[config.mk]
export PLATFORM = ihp-sg13g2
export DESIGN_NAME = cs_store_loader
export DESIGN_NICKNAME = d
export VERILOG_FILES = /design/src/rtl/cs_store_loader.sv
export SDC_FILE = /design/constraint.sdc
export NUM_CORES = 1
export LEC_CHECK = 0
export ABC_AREA = 1
export BUFFER_PORTS_ARGS = -buffer_cell sg13g2_buf_2
export CAP_MARGIN = 20
export CORE_AREA = 24 24 195 198
export DETAILED_ROUTE_END_ITERATION = 10
export DIE_AREA = 0 0 219 222
export GPL_ROUTABILITY_DRIVEN = 0
export GPL_TIMING_DRIVEN = 0
export HOLD_SLACK_MARGIN = 0.1
export PLACE_DENSITY = 0.77
export SLEW_MARGIN = 20
export SYNTH_ARGS = -nofsm -noshare
export SYNTH_HDL_FRONTEND = slang
export SYNTH_SLANG_ARGS = --single-unit
[constraint.sdc]
create_clock -name clock -period 1.1 [get_ports clock]
set_input_delay 0.11 -clock clock [delete_from_list [all_inputs] [get_ports clock]]
set_output_delay 0.11 -clock clock [all_outputs]
set_load 0.02 [all_outputs]
[src/rtl/cs_store_loader.sv]
// -----------------------------------------------------------------------------
// cs_store_loader
//
// Writer side of the microcode control-word path. Takes a byte stream from the
// debug/boot loader over a valid/ready handshake and packs each group of
// BYTES_PER_WORD bytes, least-significant byte first, into one CS_WIDTH-bit
// control word. Each finished word goes to the control store as a single-cycle
// write at an auto-incrementing address.
//
// The last byte of a word carries only the top CS_WIDTH - 8*(BYTES_PER_WORD-1)
// bits. Its unused upper bits must be zero. If they are not, the stream is
// considered corrupt: the word is not written and the block parks in ERROR
// until abort or reset.
//
// Ports
//   clock        system clock, rising edge
//   nreset       synchronous active-low reset
//   start        one-cycle load request, honoured only in IDLE
//   start_addr   first control store address (sampled on start)
//   word_count   number of words to load, 0..2^ADDR_WIDTH (sampled on start)
//   abort        return to IDLE from any state, clears error
//   in_data      stream byte
//   in_valid     in_data is valid
//   in_ready     loader takes a byte this cycle (decode of state)
//   cs_wr_en     control store write strobe, one cycle per word
//   cs_wr_addr   write address, qualify with cs_wr_en
//   cs_wr_data   assembled word, qualify with cs_wr_en
//   busy         load in progress (COLLECT, WRITE, ERROR)
//   done         one-cycle pulse after the final write (or after a zero-count start)
//   error        high while parked in ERROR
//
// State   | meaning
// --------+-------------------------------------------------------------
// IDLE    | waiting for start; nothing accepted from the stream
// COLLECT | accepting bytes of the current word
// WRITE   | one-cycle control store write of the assembled word
// ERROR   | malformed final byte seen; wait for abort or reset
// -----------------------------------------------------------------------------
module cs_store_loader #(
    parameter int CS_WIDTH       = 71,
    parameter int ADDR_WIDTH     = 9,
    parameter int BYTES_PER_WORD = 9
) (
    input  logic                  clock,
    input  logic                  nreset,
    input  logic                  start,
    input  logic [ADDR_WIDTH-1:0] start_addr,
    input  logic [ADDR_WIDTH:0]   word_count,
    input  logic                  abort,
    input  logic [7:0]            in_data,
    input  logic                  in_valid,
    output logic                  in_ready,
    output logic                  cs_wr_en,
    output logic [ADDR_WIDTH-1:0] cs_wr_addr,
    output logic [CS_WIDTH-1:0]   cs_wr_data,
    output logic                  busy,
    output logic                  done,
    output logic                  error
);

    localparam logic [1:0] S_IDLE    = 2'd0;
    localparam logic [1:0] S_COLLECT = 2'd1;
    localparam logic [1:0] S_WRITE   = 2'd2;
    localparam logic [1:0] S_ERROR   = 2'd3;

    // Bytes 0..BYTES_PER_WORD-2 are buffered; the final byte goes straight
    // into cs_wr_data together with the buffer, so no extra cycle is needed.
    localparam int LOW_WIDTH = 8 * (BYTES_PER_WORD - 1);
    localparam int TOP_BITS  = CS_WIDTH - LOW_WIDTH;

    localparam logic [3:0]            LAST_IDX = 4'(BYTES_PER_WORD - 1);
    localparam logic [ADDR_WIDTH-1:0] ADDR_ONE = ADDR_WIDTH'(1);
    localparam logic [ADDR_WIDTH:0]   REM_ONE  = (ADDR_WIDTH + 1)'(1);

    logic [1:0]            state;
    logic [1:0]            state_nxt;
    logic [3:0]            byte_idx;
    logic [ADDR_WIDTH-1:0] addr_cnt;
    logic [ADDR_WIDTH:0]   remaining;
    logic [LOW_WIDTH-1:0]  word_buf;

    logic accept;
    logic last_byte;
    logic fmt_bad;
    logic start_zero;
    logic start_load;
    logic last_write;

    assign in_ready = (state == S_COLLECT);

    always_comb begin
        accept     = (state == S_COLLECT) && in_valid;
        last_byte  = accept && (byte_idx == LAST_IDX);
        fmt_bad    = |in_data[7:TOP_BITS];
        start_zero = (state == S_IDLE) && start && (word_count == '0);
        start_load = (state == S_IDLE) && start && (word_count != '0);
        last_write = (state == S_WRITE) && (remaining == REM_ONE);
    end

    always_comb begin
        state_nxt = state;
        case (state)
            S_IDLE: begin
                if (start_load) begin
                    state_nxt = S_COLLECT;
                end
            end
            S_COLLECT: begin
                if (last_byte) begin
                    state_nxt = fmt_bad ? S_ERROR : S_WRITE;
                end
            end
            S_WRITE: begin
                state_nxt = last_write ? S_IDLE : S_COLLECT;
            end
            S_ERROR: begin
                state_nxt = S_ERROR;
            end
            default: begin
                state_nxt = S_IDLE;
            end
        endcase
        // abort outranks everything except reset
        if (abort) begin
            state_nxt = S_IDLE;
        end
    end

    // Status outputs are registered from the next-state decode so they line
    // up with the state they describe. A consequence is that cs_wr_en is
    // already committed once WRITE is entered: abort in the cycle that
    // accepts the final byte suppresses the write, abort during WRITE
    // itself only cancels the counter update and any done pulse.
    always_ff @(posedge clock) begin
        if (!nreset) begin
            state      <= S_IDLE;
            byte_idx   <= '0;
            addr_cnt   <= '0;
            remaining  <= '0;
            word_buf   <= '0;
            cs_wr_en   <= 1'b0;
            cs_wr_addr <= '0;
            cs_wr_data <= '0;
            busy       <= 1'b0;
            done       <= 1'b0;
            error      <= 1'b0;
        end else begin
            state    <= state_nxt;
            busy     <= (state_nxt != S_IDLE);
            error    <= (state_nxt == S_ERROR);
            cs_wr_en <= (state_nxt == S_WRITE);
            done     <= !abort && (start_zero || last_write);

            if (abort) begin
                byte_idx <= '0;
            end else begin
                case (state)
                    S_IDLE: begin
                        if (start_load) begin
                            addr_cnt  <= start_addr;
                            remaining <= word_count;
                            byte_idx  <= '0;
                        end
                    end
                    S_COLLECT: begin
                        if (accept) begin
                            byte_idx <= byte_idx + 4'd1;
                            if (!last_byte) begin
                                word_buf[{byte_idx[2:0], 3'b000} +: 8] <= in_data;
                            end else if (!fmt_bad) begin
                                cs_wr_addr <= addr_cnt;
                                cs_wr_data <= {in_data[TOP_BITS-1:0], word_buf};
                            end
                        end
                    end
                    S_WRITE: begin
                        addr_cnt  <= addr_cnt + ADDR_ONE;
                        remaining <= remaining - REM_ONE;
                        byte_idx  <= '0;
                    end
                    default: begin
                        byte_idx <= byte_idx;
                    end
                endcase
            end
        end
    end

endmodule

After elaboration in Yosys (flattened, before gate mapping)
Cells that the tools add are included.
{"block": "word_totals", "reg_bits": 173, "in_bits": 32, "output_inout_bits": 85}
{"block": "op_classes", "add_sub_neg": 4, "eq_ne": 9, "n_shift": 2, "n_mux": 14, "bitwise_logic": 4, "n_reduce_logical": 20}
{"cell": "$bwmux 64", "count": 1}
{"cell": "$shift 8x8->64 const A", "count": 1}
{"cell": "$shiftx 8x8->64", "count": 1}
{"cell": "$pmux 10 s2", "count": 1}
{"cell": "$pmux 9 s2", "count": 1}
{"cell": "$pmux 4 s3", "count": 1}
{"cell": "$eq 10x1->1 const B", "count": 1}
{"cell": "$logic_not 10->1", "count": 1}
{"cell": "$mux 10", "count": 1}
{"cell": "$reduce_bool 10->1", "count": 1}
{"cell": "$sub 10x1->10 const B", "count": 1}
{"cell": "$add 9x1->9 const B", "count": 1}
{"cell": "$mux 9", "count": 1}
{"cell": "$eq 2x2->1 const B", "count": 4}
{"cell": "$mux 4", "count": 2}
{"cell": "$neg 6->8", "count": 1}
{"cell": "$pmux 2 s4", "count": 1}
{"cell": "$logic_and 1x1->1", "count": 7}
{"cell": "$mux 2", "count": 3}
{"cell": "$reduce_and 3->1", "count": 2}
{"cell": "$reduce_and 5->1", "count": 1}
{"cell": "$add 4x1->4 const B", "count": 1}
{"cell": "$eq 4x4->1 const B", "count": 1}
{"cell": "$not 1->1", "count": 4}
{"cell": "other kinds (11)", "count": 13}

Depth between registers and ports, before layout
Gate-level depths: netlist (run 1).
{"block": "logic_depth", "depth_word": 7, "mapped_depth": 14, "depth_no_buf": 11}

Worst setup path before layout (run 1)
Ideal clock, no wire load.
{"block": "synth_path", "path_kind": "reg2reg", "from": "reg state[0]", "to": "reg word_buf[6]", "setup_ps": 122, "t_arrival_ps": 1117, "required_time_ps": 978, "path_slack_ps": -139, "stages_incl_launch_ff": 11, "path_buffers": 2, "cell_sequence": "dfrbpq_1 -> inv_4 -> nor2_2 -> nand2_2 -> nor2_2 -> and3_2 -> buf_8 -> nand2_2 -> buf_8 -> o21ai_1 -> a21oi_1"}
{"block": "synth_via", "elab_chain_cells": 5}
{"element": "from (decl)", "line": "75", "source": "logic [1:0] state;"}
{"element": "from (signal assigned)", "line": "148", "source": "state <= state_nxt;"}
{"element": "$eq 2x1->1 *"}
{"element": "named net in_ready", "line": "52", "source": "output logic in_ready,"}
{"element": "$logic_and 1x1->1", "line": "92", "source": "accept = (state == S_COLLECT) && in_valid;"}
{"element": "$logic_and 1x1->1", "line": "93", "source": "last_byte = accept && (byte_idx == LAST_IDX);"}
{"element": "$not 1->1 (no source line)"}
{"element": "$reduce_and 4->1 (no source line) *"}
{"element": "to (signal, indexed assignment)", "line": "169", "source": "word_buf[{byte_idx[2:0], 3'b000} +: 8] <= in_data;"}
{"element": "to (decl)", "line": "80", "source": "logic [LOW_WIDTH-1:0] word_buf;"}
Mark *: on every way through the listed nets, which the timed path passes. The rest lies on a longest branch.
A chain may end at the register's enable or synchronous reset.

Final worst setup path (run 1)
{"block": "layout_path", "from": "reg state[0]", "to": "reg word_buf[6]"}
{"block": "layout_via", "elab_chain_cells": 5}
{"element": "$eq 2x1->1 *", "line": "92, 157"}
{"element": "$logic_and 1x1->1", "line": "92"}
{"element": "$logic_and 1x1->1", "line": "93"}
{"element": "$not 1->1 (no source line)"}
{"element": "$reduce_and 4->1 (no source line) *"}
Mark *: on every way between the ends. The rest lies on a longest branch, timed or not.

==> results.json, run 1 <==
{
  "via_total_after_detailed_routing": 8719,
  "detail_route.wirelength_um": 46600,
  "cts.htree.levels": 5,
  "register_bit_total_from_synthesis": 173,
  "worstPathCellList": "inv_4 > buf_8 > nor2_2 > nand2_2 > buf_1 > buf_2 > nor2_2 > and3_2 > buf_8 > buf_16 > nand2_2 > buf_8 > buf_16 > o21ai_1 > a21oi_1",
  "yosys.cell_types.count": 26,
  "switching_part_of_the_total_pct": 16.9,
  "cpMaxStageDelayCell": "dfrbpq_2",
  "setup.worst_path.class": "reg -> reg",
  "p_int_uw": 13200,
  "dr.pass1.iters": 4,
  "totalNegativeSetupSlack_ns": -60.09,
  "hold_ws_ns": 0.0869,
  "ant_nets": 0,
  "total_switching_power_uw": 2690,
  "clk_path_buf_depth": 3,
  "cts_root_buffer": "buf_8",
  "design.core.area_um2": 29100,
  "drive_gt1_share_pct": 37.9,
  "quantity_of_i_o_buffers_inserted_on_ports": 108,
  "setup_slack_ns": -0.489,
  "tritoncts": "done",
  "max_cap_check_violation_count": 0,
  "timing.critical_path.max_delay_family": "buffers and inverters",
  "clock_power_share_pct": 41.1,
  "grt.overflow.total": 0,
  "dr.first_iter.drc_count": 792,
  "pins_over_their_fanout_limit": 1,
  "clock-sinks": 173,
  "grt_start_max_net_pins": 17,
  "slew_headroom_pct": 87.9,
  "mappedNetlistArea_um2": 15000,
  "synthesis.yosys.warnings": 1,
  "nets": 1437,
  "seq_power_share_pct": 54.3,
  "maxClockFrequency_ghz": 0.629,
  "area_growth_syn_to_layout_pct": 55.5,
  "groute.usage.overall_pct": 11.0,
  "die_footprint_um2": 48600,
  "slowest_delay_ns": 0.20,
  "dpl.hpwl_um": 24800,
  "violations": "max-fanout violations, negative setup slack",
  "critPathMostFrequentCell": "buf_8",
  "first_global_vias": 8111,
  "fp.dieH_um": 222,
  "worstPathBufferInverterCount": 8,
  "critical_path_start_type": "flop",
  "initial_utilization_pct": 51.4,
  "syn_inst": 895,
  "p_per_area_nw_per_um2": 685,
  "drc": 0,
  "worstMarginPinSlew_ns": 0.303,
  "result_of_the_run": "finished with violations",
  "grt_first_pass_wirelength_um": 60700,
  "synth_sequential_area_ratio_pct": 56.7,
  "final.fill_count": 958,
  "antenna_found_initial": 0,
  "timing.critical_path.to_type": "flop",
  "timing.critical_path.required_ns": 1.35,
  "antenna_cells_inserted": 0,
  "insertion_delay_ns": 0.38,
  "report.final.setup_viol": 171,
  "critPathArrivalTime_ns": 1.84,
  "nWellTaps": 0,
  "rsz0062_at_grt": "yes",
  "final_min_period_over_clock_period_pct": 144,
  "die_w_um": 219,
  "routed_via_density": 6.16,
  "worst_hold_path_type": "in -> reg",
  "worst_clock_skew_ns": 0.0158,
  "power_leakage_uw": 0.623,
  "row_count": 45,
  "finalHoldViolCount": 0,
  "io_pins": 117,
  "synthesis.area_per_instance_um2": 16.7,
  "comb_power_share_pct": 4.6,
  "cts.reportedPaths.clkPinSlew_ns": 0.03,
  "timing.final.crit_period_ns": 1.59,
  "critPathMaxFanout": 8,
  "drv_slew": 0,
  "ir_drop_v": 0.00900,
  "drt_wl_cell_um": 32.9,
  "num_cts_buffers": 49
}
-- power by group through the flow --
stage	sequential [µW]	combinational (µW)	clock (µW)
floorplan	8700	308	0
global placement	8710	425	0
detailed placement	8710	458	0
CTS	8640	606	6470
global route	8640	790	6850
finish	8640	734	6550
-- per-stage QoR --
| stage | std cells | power [µW] | util, % | worst slack (ns) | instance area [µm²] |
|---|---|---|---|---|---|
| after CTS | 1402 | 15700 | 76.2 | -0.368 | 22100 |
| final | 1416 | 15900 | 80.0 | -0.489 | 23200 |
| after floorplan | 1067 | 9010 | - | -0.111 | 16300 |
| after detailed placement | 1226 | 9170 | 60.8 | -1.07 | 17700 |
| after global routing | 1416 | 16300 | 80.0 | -0.576 | 23200 |
| after global placement | 1175 | 9130 | 59.5 | -0.307 | 17300 |
-- registers in the layout (all words and copies together) (netlist names) --
register and cells:
cs_wr_addr 9, busy 1, state 2, word_buf 64
remaining 10, byte_idx 4, cs_wr_data 71, error 1
addr_cnt 9, done 1, cs_wr_en 1
-- Yosys cell counts --
cell type / n / area share, %
nand2_2: 10 / 0.73
nand4_1: 2 / 0.15
nand2_1: 59 / 2.9
a21oi_2: 1 / 0.097
inv_1: 61 / 2.2
o21ai_1: 50 / 3.0
nand3_1: 11 / 0.67
xnor2_1: 4 / 0.39
a21oi_1: 113 / 6.9
nand2b_1: 5 / 0.30
dfrbpq_1: 173 / 57
nor3_1: 10 / 0.61
buf_2: 7 / 0.42
nor2b_2: 3 / 0.25
buf_1: 27 / 1.3
buf_4: 14 / 1.4
nor2b_1: 13 / 0.79
and3_2: 1 / 0.085
a22oi_1: 21 / 1.5
nor2_1: 235 / 11
nor3_2: 52 / 5.7
nor2_2: 9 / 0.66
tiehi: 1 / 0.049
buf_8: 11 / 1.7
inv_4: 1 / 0.073
and2_1: 1 / 0.061
-- path summary, 6_finish.rpt --
| check | startpoint | end | slack (ns) | cells past startpoint |
|---|---|---|---|---|
| worst min-delay path | word_count[8] | done$_SDFF_PN0_ | 0.09 | 6 |
| worst min register to register | word_buf[38]$_SDFFE_PN0P_ | word_buf[38]$_SDFFE_PN0P_ | 0.30 | 2 |
| worst max register to register | state[0]$_SDFF_PN0_ | word_buf[6]$_SDFFE_PN0P_ | -0.49 | 15 |
| worst max-delay path | state[0]$_SDFF_PN0_ | word_buf[6]$_SDFFE_PN0P_ | -0.49 | 15 |
-- placed cells by master (no fill, tap or decap), drive strengths merged --
cell type	n
nand2b	5
nand2	69
and2	1
and3	1
inv	75
dlygate4sd3	30
tiehi	173
buf	365
dfrbpq	173
nor2	244
nor2b	16
nand4	2
nor3	62
nand3	11
o21ai	50
a22oi	21
xnor2	4
a21oi	114
-- per-layer routing --
layer | GRT usage (%) | up-vias | wire, µm
Metal1 | - | 3935 | -
Metal2 | 29.6 | 4143 | 23400
Metal3 | 15.6 | 625 | 18000
Metal4 | 0.468 | 16 | 5180
Metal5 | 0 | - | 27
-- worst reg2reg max path: stages, from the launching register on --
cell and delay [ns]:
dfrbpq_2 0.20, inv_4 0.04, buf_8 0.07, nor2_2 0.08, nand2_2 0.08, buf_1 0.09
buf_2 0.08, nor2_2 0.07, and3_2 0.16, buf_8 0.09, buf_16 0.07, nand2_2 0.09
buf_8 0.11, buf_16 0.08, o21ai_1 0.09, a21oi_1 0.06
-- final cells by class --
type | instances | area [µm²] | area share (%)
Tie cell | 173 | 1260 | 5.40
Inverter | 62 | 354 | 1.52
Clock inverter | 13 | 70.8 | 0.304
Sequential cell | 173 | 8480 | 36.5
Timing Repair Buffer | 292 | 4340 | 18.7
Multi-Input combinational cell | 600 | 6230 | 26.8
Buffer | 54 | 1020 | 4.39
Clock buffer | 49 | 1500 | 6.47
-- repair_timing --
action | CTS | global route
endpoints found under the setup margin | 168 | 173
hold buffers | 28 | 2
hold endpoints to repair | 50 | 3
resized for setup | 251 | 160
setup buffers | 91 | 36
pin swaps | 46 | 59
-- cells by family (layout without fill, tap and decap cells) --
family          Yosys count  in the layout  share of synthesized area, %
simple gates            411            411                          24.2
flops                   173            173                          56.7
xor+xnor                  4              4                         0.388
other cells               1            173                        0.0485
compound gates          185            185                          11.5
buf+inv                 121            470                          7.12
(Power assumes the default switching activity.)
==> run 2: changes to the inputs <==
- SKIP_CTS_REPAIR_TIMING: unset -> 1
==> results.json, run 2 (synthesis gave the netlist of run 1 again) <==
{
  "result_of_the_run": "finished with violations",
  "violations": "max-fanout violations, negative setup slack",
  "rsz0062_at_grt": "yes",
  "fp.dieH_um": 222,
  "via_total_after_detailed_routing": 8041,
  "report.final.setup_viol": 169,
  "hold_ws_ns": 0.0374,
  "pins_over_their_fanout_limit": 1,
  "clock-sinks": 173,
  "grt.overflow.total": 0,
  "timing.final.crit_period_ns": 1.59,
  "final_util_pct": 77.3,
  "max_cap_check_violation_count": 0,
  "critical_path_start_type": "flop",
  "grt_start_max_net_pins": 17,
  "total_power_uw": 15800,
  "setup_ws_pre_cts_ns": -1.07,
  "ir_drop_v": 0.00989,
  "grt_first_pass_wirelength_um": 50200,
  "num_cts_buffers": 49,
  "nWellTaps": 0,
  "maxClockFrequency_ghz": 0.627,
  "critPathArrivalTime_ns": 1.83,
  "final.fill_count": 1052,
  "totalNegativeSetupSlack_ns": -57.67,
  "worstMarginPinSlew_ns": 0.282,
  "critPathMaxFanout": 8,
  "largest_register_ffs": 71,
  "leading_cell_types_in_the_layout_fill_and_taps_excluded": "tiehi (173), dfrbpq_1 (171), nor2_1 (143)",
  "antenna_found_initial": 0,
  "antenna_cells_inserted": 0,
  "biggestRegsByFlops": "cs_wr_data: 71 flops, word_buf: 64 flops, remaining: 10 flops",
  "detail_route.wirelength_um": 39900,
  "worst_clock_skew_ns": 0.0130,
  "dr.first_iter.drc_count": 555,
  "dr.pass1.iters": 5,
  "row_count": 45,
  "dpl.hpwl_um": 24800,
  "setup_slack_ns": -0.494,
  "final_min_period_over_clock_period_pct": 145,
  "die_footprint_um2": 48600,
  "finalHoldViolCount": 0,
  "clk_path_buf_depth": 3,
  "slew_headroom_pct": 88.7,
  "worst_hold_path_type": "in -> reg",
  "power_leakage_uw": 0.643,
  "routed_via_density": 5.71,
  "design.core.area_um2": 29100,
  "insertion_delay_ns": 0.38,
  "die_w_um": 219,
  "p_per_area_nw_per_um2": 703,
  "tritoncts": "done",
  "nets": 1428,
  "drive_gt1_share_pct": 33.4,
  "timing.critical_path.required_ns": 1.34,
  "area_growth_syn_to_layout_pct": 50.2,
  "first_global_vias": 7155,
  "regMostFlops": "cs_wr_data",
  "initial_utilization_pct": 51.4,
  "ant_nets": 0,
  "timing.critical_path.to_type": "flop",
  "drc": 0,
  "mostFrequentLayoutCell": "tiehi",
  "cts_root_buffer": "buf_8",
  "io_pins": 117,
  "groute.usage.overall_pct": 9.08,
  "cts.htree.levels": 5,
  "cts.reportedPaths.clkPinSlew_ns": 0.03,
  "drt_wl_cell_um": 28.4,
  "setup.worst_path.class": "reg -> reg",
  "drv_slew": 0,
  "quantity_of_i_o_buffers_inserted_on_ports": 108
}
run 2: cell count changes in the layout (fill, tap and decap cells not counted), sizes merged:
cell,previous run,this run
dlygate4sd3,30,29
buf,365,357
run 2: report_power, final:
group | internal (µW) | switching (µW)
clock network | 4350 | 2160
logic | 240 | 398
registers | 8590 | 45.1
run 2: worst paths after layout:
kind	start	end	slack, ns	cells after the start
setup / recovery	state[0]$_SDFF_PN0_	word_buf[10]$_SDFFE_PN0P_	-0.49	15
hold / removal	start	done$_SDFF_PN0_	0.04	4
setup reg to reg	state[0]$_SDFF_PN0_	word_buf[10]$_SDFFE_PN0P_	-0.49	15
hold reg to reg	word_buf[38]$_SDFFE_PN0P_	word_buf[38]$_SDFFE_PN0P_	0.29	2
run 2: cell type report:
type	instances	area (µm²)	area share, %
tie	173	1260	5.59
inverter	62	347	1.54
multi-input combinational	600	5970	26.6
clock buffer	49	1500	6.70
timing repair buffer	281	3740	16.6
clock inverter	13	70.8	0.315
sequential	173	8480	37.7
buffer	56	1100	4.89
run 2: metal layers:
layer	routed length (µm)	GRT usage, %	up-vias
Metal2	20800	22.7	3724
Metal3	16200	14.4	413
Metal1	-	-	3902
Metal4	2950	0.156	2
Metal5	15	0	-
run 2: per-stage QoR:
step | instances | instance area [µm²]
after floorplan | 1067 | 16300
after global placement | 1175 | 17300
after CTS | 1288 | 19200
final | 1407 | 22500
after global routing | 1407 | 22500
after detailed placement | 1226 | 17700
run 2: critical path, stage by stage (launching register included):
cell      delay, ns
dfrbpq_2       0.21
inv_4          0.04
buf_8          0.07
nor2_2         0.08
nand2_2        0.07
buf_2          0.10
buf_2          0.08
nor2_2         0.06
and3_2         0.15
buf_8          0.08
buf_16         0.07
buf_16         0.07
nand2_2        0.12
buf_1          0.11
nand2_2        0.05
a21oi_1        0.09
==> run 3: changes to the inputs <==
- CTS_BUF_LIST: unset -> sg13g2_buf_16
==> results.json, run 3 (synthesis gave the netlist of run 1 again) <==
{
  "result_of_the_run": "finished with violations",
  "violations": "max-fanout violations, negative setup slack",
  "setup_ws_pre_cts_ns": -1.07,
  "maxClockFrequency_ghz": 0.633,
  "drv_slew": 0,
  "slowest_delay_ns": 0.22,
  "drive_gt1_share_pct": 32.2,
  "seq_power_share_pct": 47.4,
  "wl_metal2_um": 21400,
  "cpMaxStageDelayCell": "dfrbpq_2",
  "timing.critical_path.required_ns": 1.25,
  "p_per_area_nw_per_um2": 804,
  "total_power_uw": 18200,
  "io_pins": 117,
  "drt_wl_cell_um": 29.2,
  "worst_clock_skew_ns": 0.0131,
  "leading_cell_types_in_the_layout_fill_and_taps_excluded": "tiehi (173), dfrbpq_1 (171), nor2_1 (162)",
  "cts.htree.levels": 5,
  "register_area_um2": 8480,
  "nets": 1408,
  "grt.overflow.total": 0,
  "insertion_delay_ns": 0.29,
  "critPathMaxFanout": 8,
  "critPathArrivalTime_ns": 1.73,
  "comb_power_share_pct": 3.2,
  "pins_over_their_fanout_limit": 1,
  "nWellTaps": 0,
  "rsz0062_at_grt": "yes",
  "fp.dieH_um": 222,
  "largest_register_ffs": 71,
  "die_footprint_um2": 48600,
  "worstMarginPinSlew_ns": 0.307,
  "ir_drop_v": 0.0163,
  "final_min_period_over_clock_period_pct": 144,
  "dpl.hpwl_um": 24800,
  "final_util_pct": 78.1,
  "mostFrequentLayoutCell": "tiehi",
  "dr.first_iter.drc_count": 520,
  "drc": 0,
  "fin_cells": 1387,
  "initial_utilization_pct": 51.4,
  "cts_root_buffer": "buf_16",
  "cts.reportedPaths.clkPinSlew_ns": 0.02,
  "clock_power_share_pct": 49.3,
  "biggestRegsByFlops": "cs_wr_data: 71 flops, word_buf: 64 flops, remaining: 10 flops",
  "clock-sinks": 173,
  "slew_headroom_pct": 87.8,
  "first_global_vias": 7198,
  "metal3WireLength_um": 16500,
  "finalHoldViolCount": 0,
  "grt_first_pass_wirelength_um": 50500,
  "ant_nets": 0,
  "row_count": 45,
  "total_switching_power_uw": 2940,
  "quantity_of_i_o_buffers_inserted_on_ports": 108,
  "placed_cells": 1226,
  "dr.pass1.iters": 5,
  "power_leakage_uw": 0.646,
  "dr_wl_metal4_um": 2600,
  "num_cts_buffers": 49,
  "clk_path_buf_depth": 3,
  "setup_slack_ns": -0.479,
  "area_growth_syn_to_layout_pct": 51.8,
  "antenna_found_initial": 0,
  "antenna_cells_inserted": 0,
  "tritoncts": "done",
  "max_cap_check_violation_count": 0,
  "report.final.setup_viol": 168,
  "worst_hold_path_type": "in -> reg",
  "critical_path_start_type": "flop",
  "detail_route.wirelength_um": 40500,
  "final.fill_count": 998,
  "multiInputGateArea_um2": 5890,
  "totalNegativeSetupSlack_ns": -51.77,
  "groute.usage.overall_pct": 9.12,
  "timing.critical_path.to_type": "flop",
  "switching_part_of_the_total_pct": 16.1,
  "timing.final.crit_period_ns": 1.58,
  "setup.worst_path.class": "reg -> reg",
  "worstPathCellList": "nand2_2 > buf_16 > nor2_2 > nand2_2 > nor2_2 > nor2_2 > nor2_2 > nand3_1 > buf_8 > buf_4 > buf_2 > nor2_1 > nor3_2",
  "design.core.area_um2": 29100,
  "p_int_uw": 15300,
  "routed_via_density": 5.81,
  "via_total_after_detailed_routing": 8055,
  "die_w_um": 219,
  "critPathMostFrequentCell": "nor2_2",
  "grt_start_max_net_pins": 17,
  "regMostFlops": "cs_wr_data"
}
[run 3: cell count changes in the layout (fill, tap and decap cells not counted), sizes merged]
cell,change
dlygate4sd3,-19
buf,-1
[run 3: layer usage]
| metal | global-route usage (%) | vias to the layer above | part of all wire [%] |
|---|---|---|---|
| Metal4 | 0.110 | 4 | 6.4 |
| Metal2 | 22.7 | 3834 | 53 |
| Metal1 | - | 3861 | - |
| Metal5 | 0 | - | 0.030 |
| Metal3 | 14.6 | 356 | 41 |
[run 3: area by class of cell]
class                           instances  area share [%]
Timing Repair Buffer                  261            15.0
Tie cell                              173            5.53
Sequential cell                       173            37.4
Buffer                                 56            4.51
Clock buffer                           49            9.80
Multi-Input combinational cell        600            25.9
Inverter                               62            1.54
Clock inverter                         13           0.312
[run 3: through the flow]
| step | hold slack, ns | instance area [µm²] |
|---|---|---|
| floorplan | 0.221 | 16300 |
| global placement | 0.276 | 17300 |
| detailed placement | 0.279 | 17700 |
| CTS | 0.000947 | 20000 |
| global route | 0.107 | 22700 |
| finish | 0.105 | 22700 |
[run 3: final timing paths]
kind	start	end	slack, ns	depth (start not counted)
hold reg to reg	word_buf[33]$_SDFFE_PN0P_	word_buf[33]$_SDFFE_PN0P_	0.29	2
hold / removal	word_count[5]	remaining[5]$_SDFFE_PN0P_	0.10	4
setup / recovery	state[1]$_SDFF_PN0_	cs_wr_data[48]$_SDFFE_PN0P_	-0.48	13
setup reg to reg	state[1]$_SDFF_PN0_	cs_wr_data[48]$_SDFFE_PN0P_	-0.48	13
[run 3: worst max-delay path, delay by kind of cell (launching register included)]
| family | cells | cell delay [ns] |
|---|---|---|
| and+or+nand+nor | 9 | 0.79 |
| buffers and inverters | 4 | 0.44 |
| DFF | 1 | 0.22 |
[run 3: power by group through the flow]
stage	Sequential, µW	Combinational [µW]	Clock (µW)
floorplan	8700	308	0
global placement	8710	425	0
detailed placement	8710	458	0
CTS	8650	462	8980
global route	8660	649	9320
finish	8650	590	8990
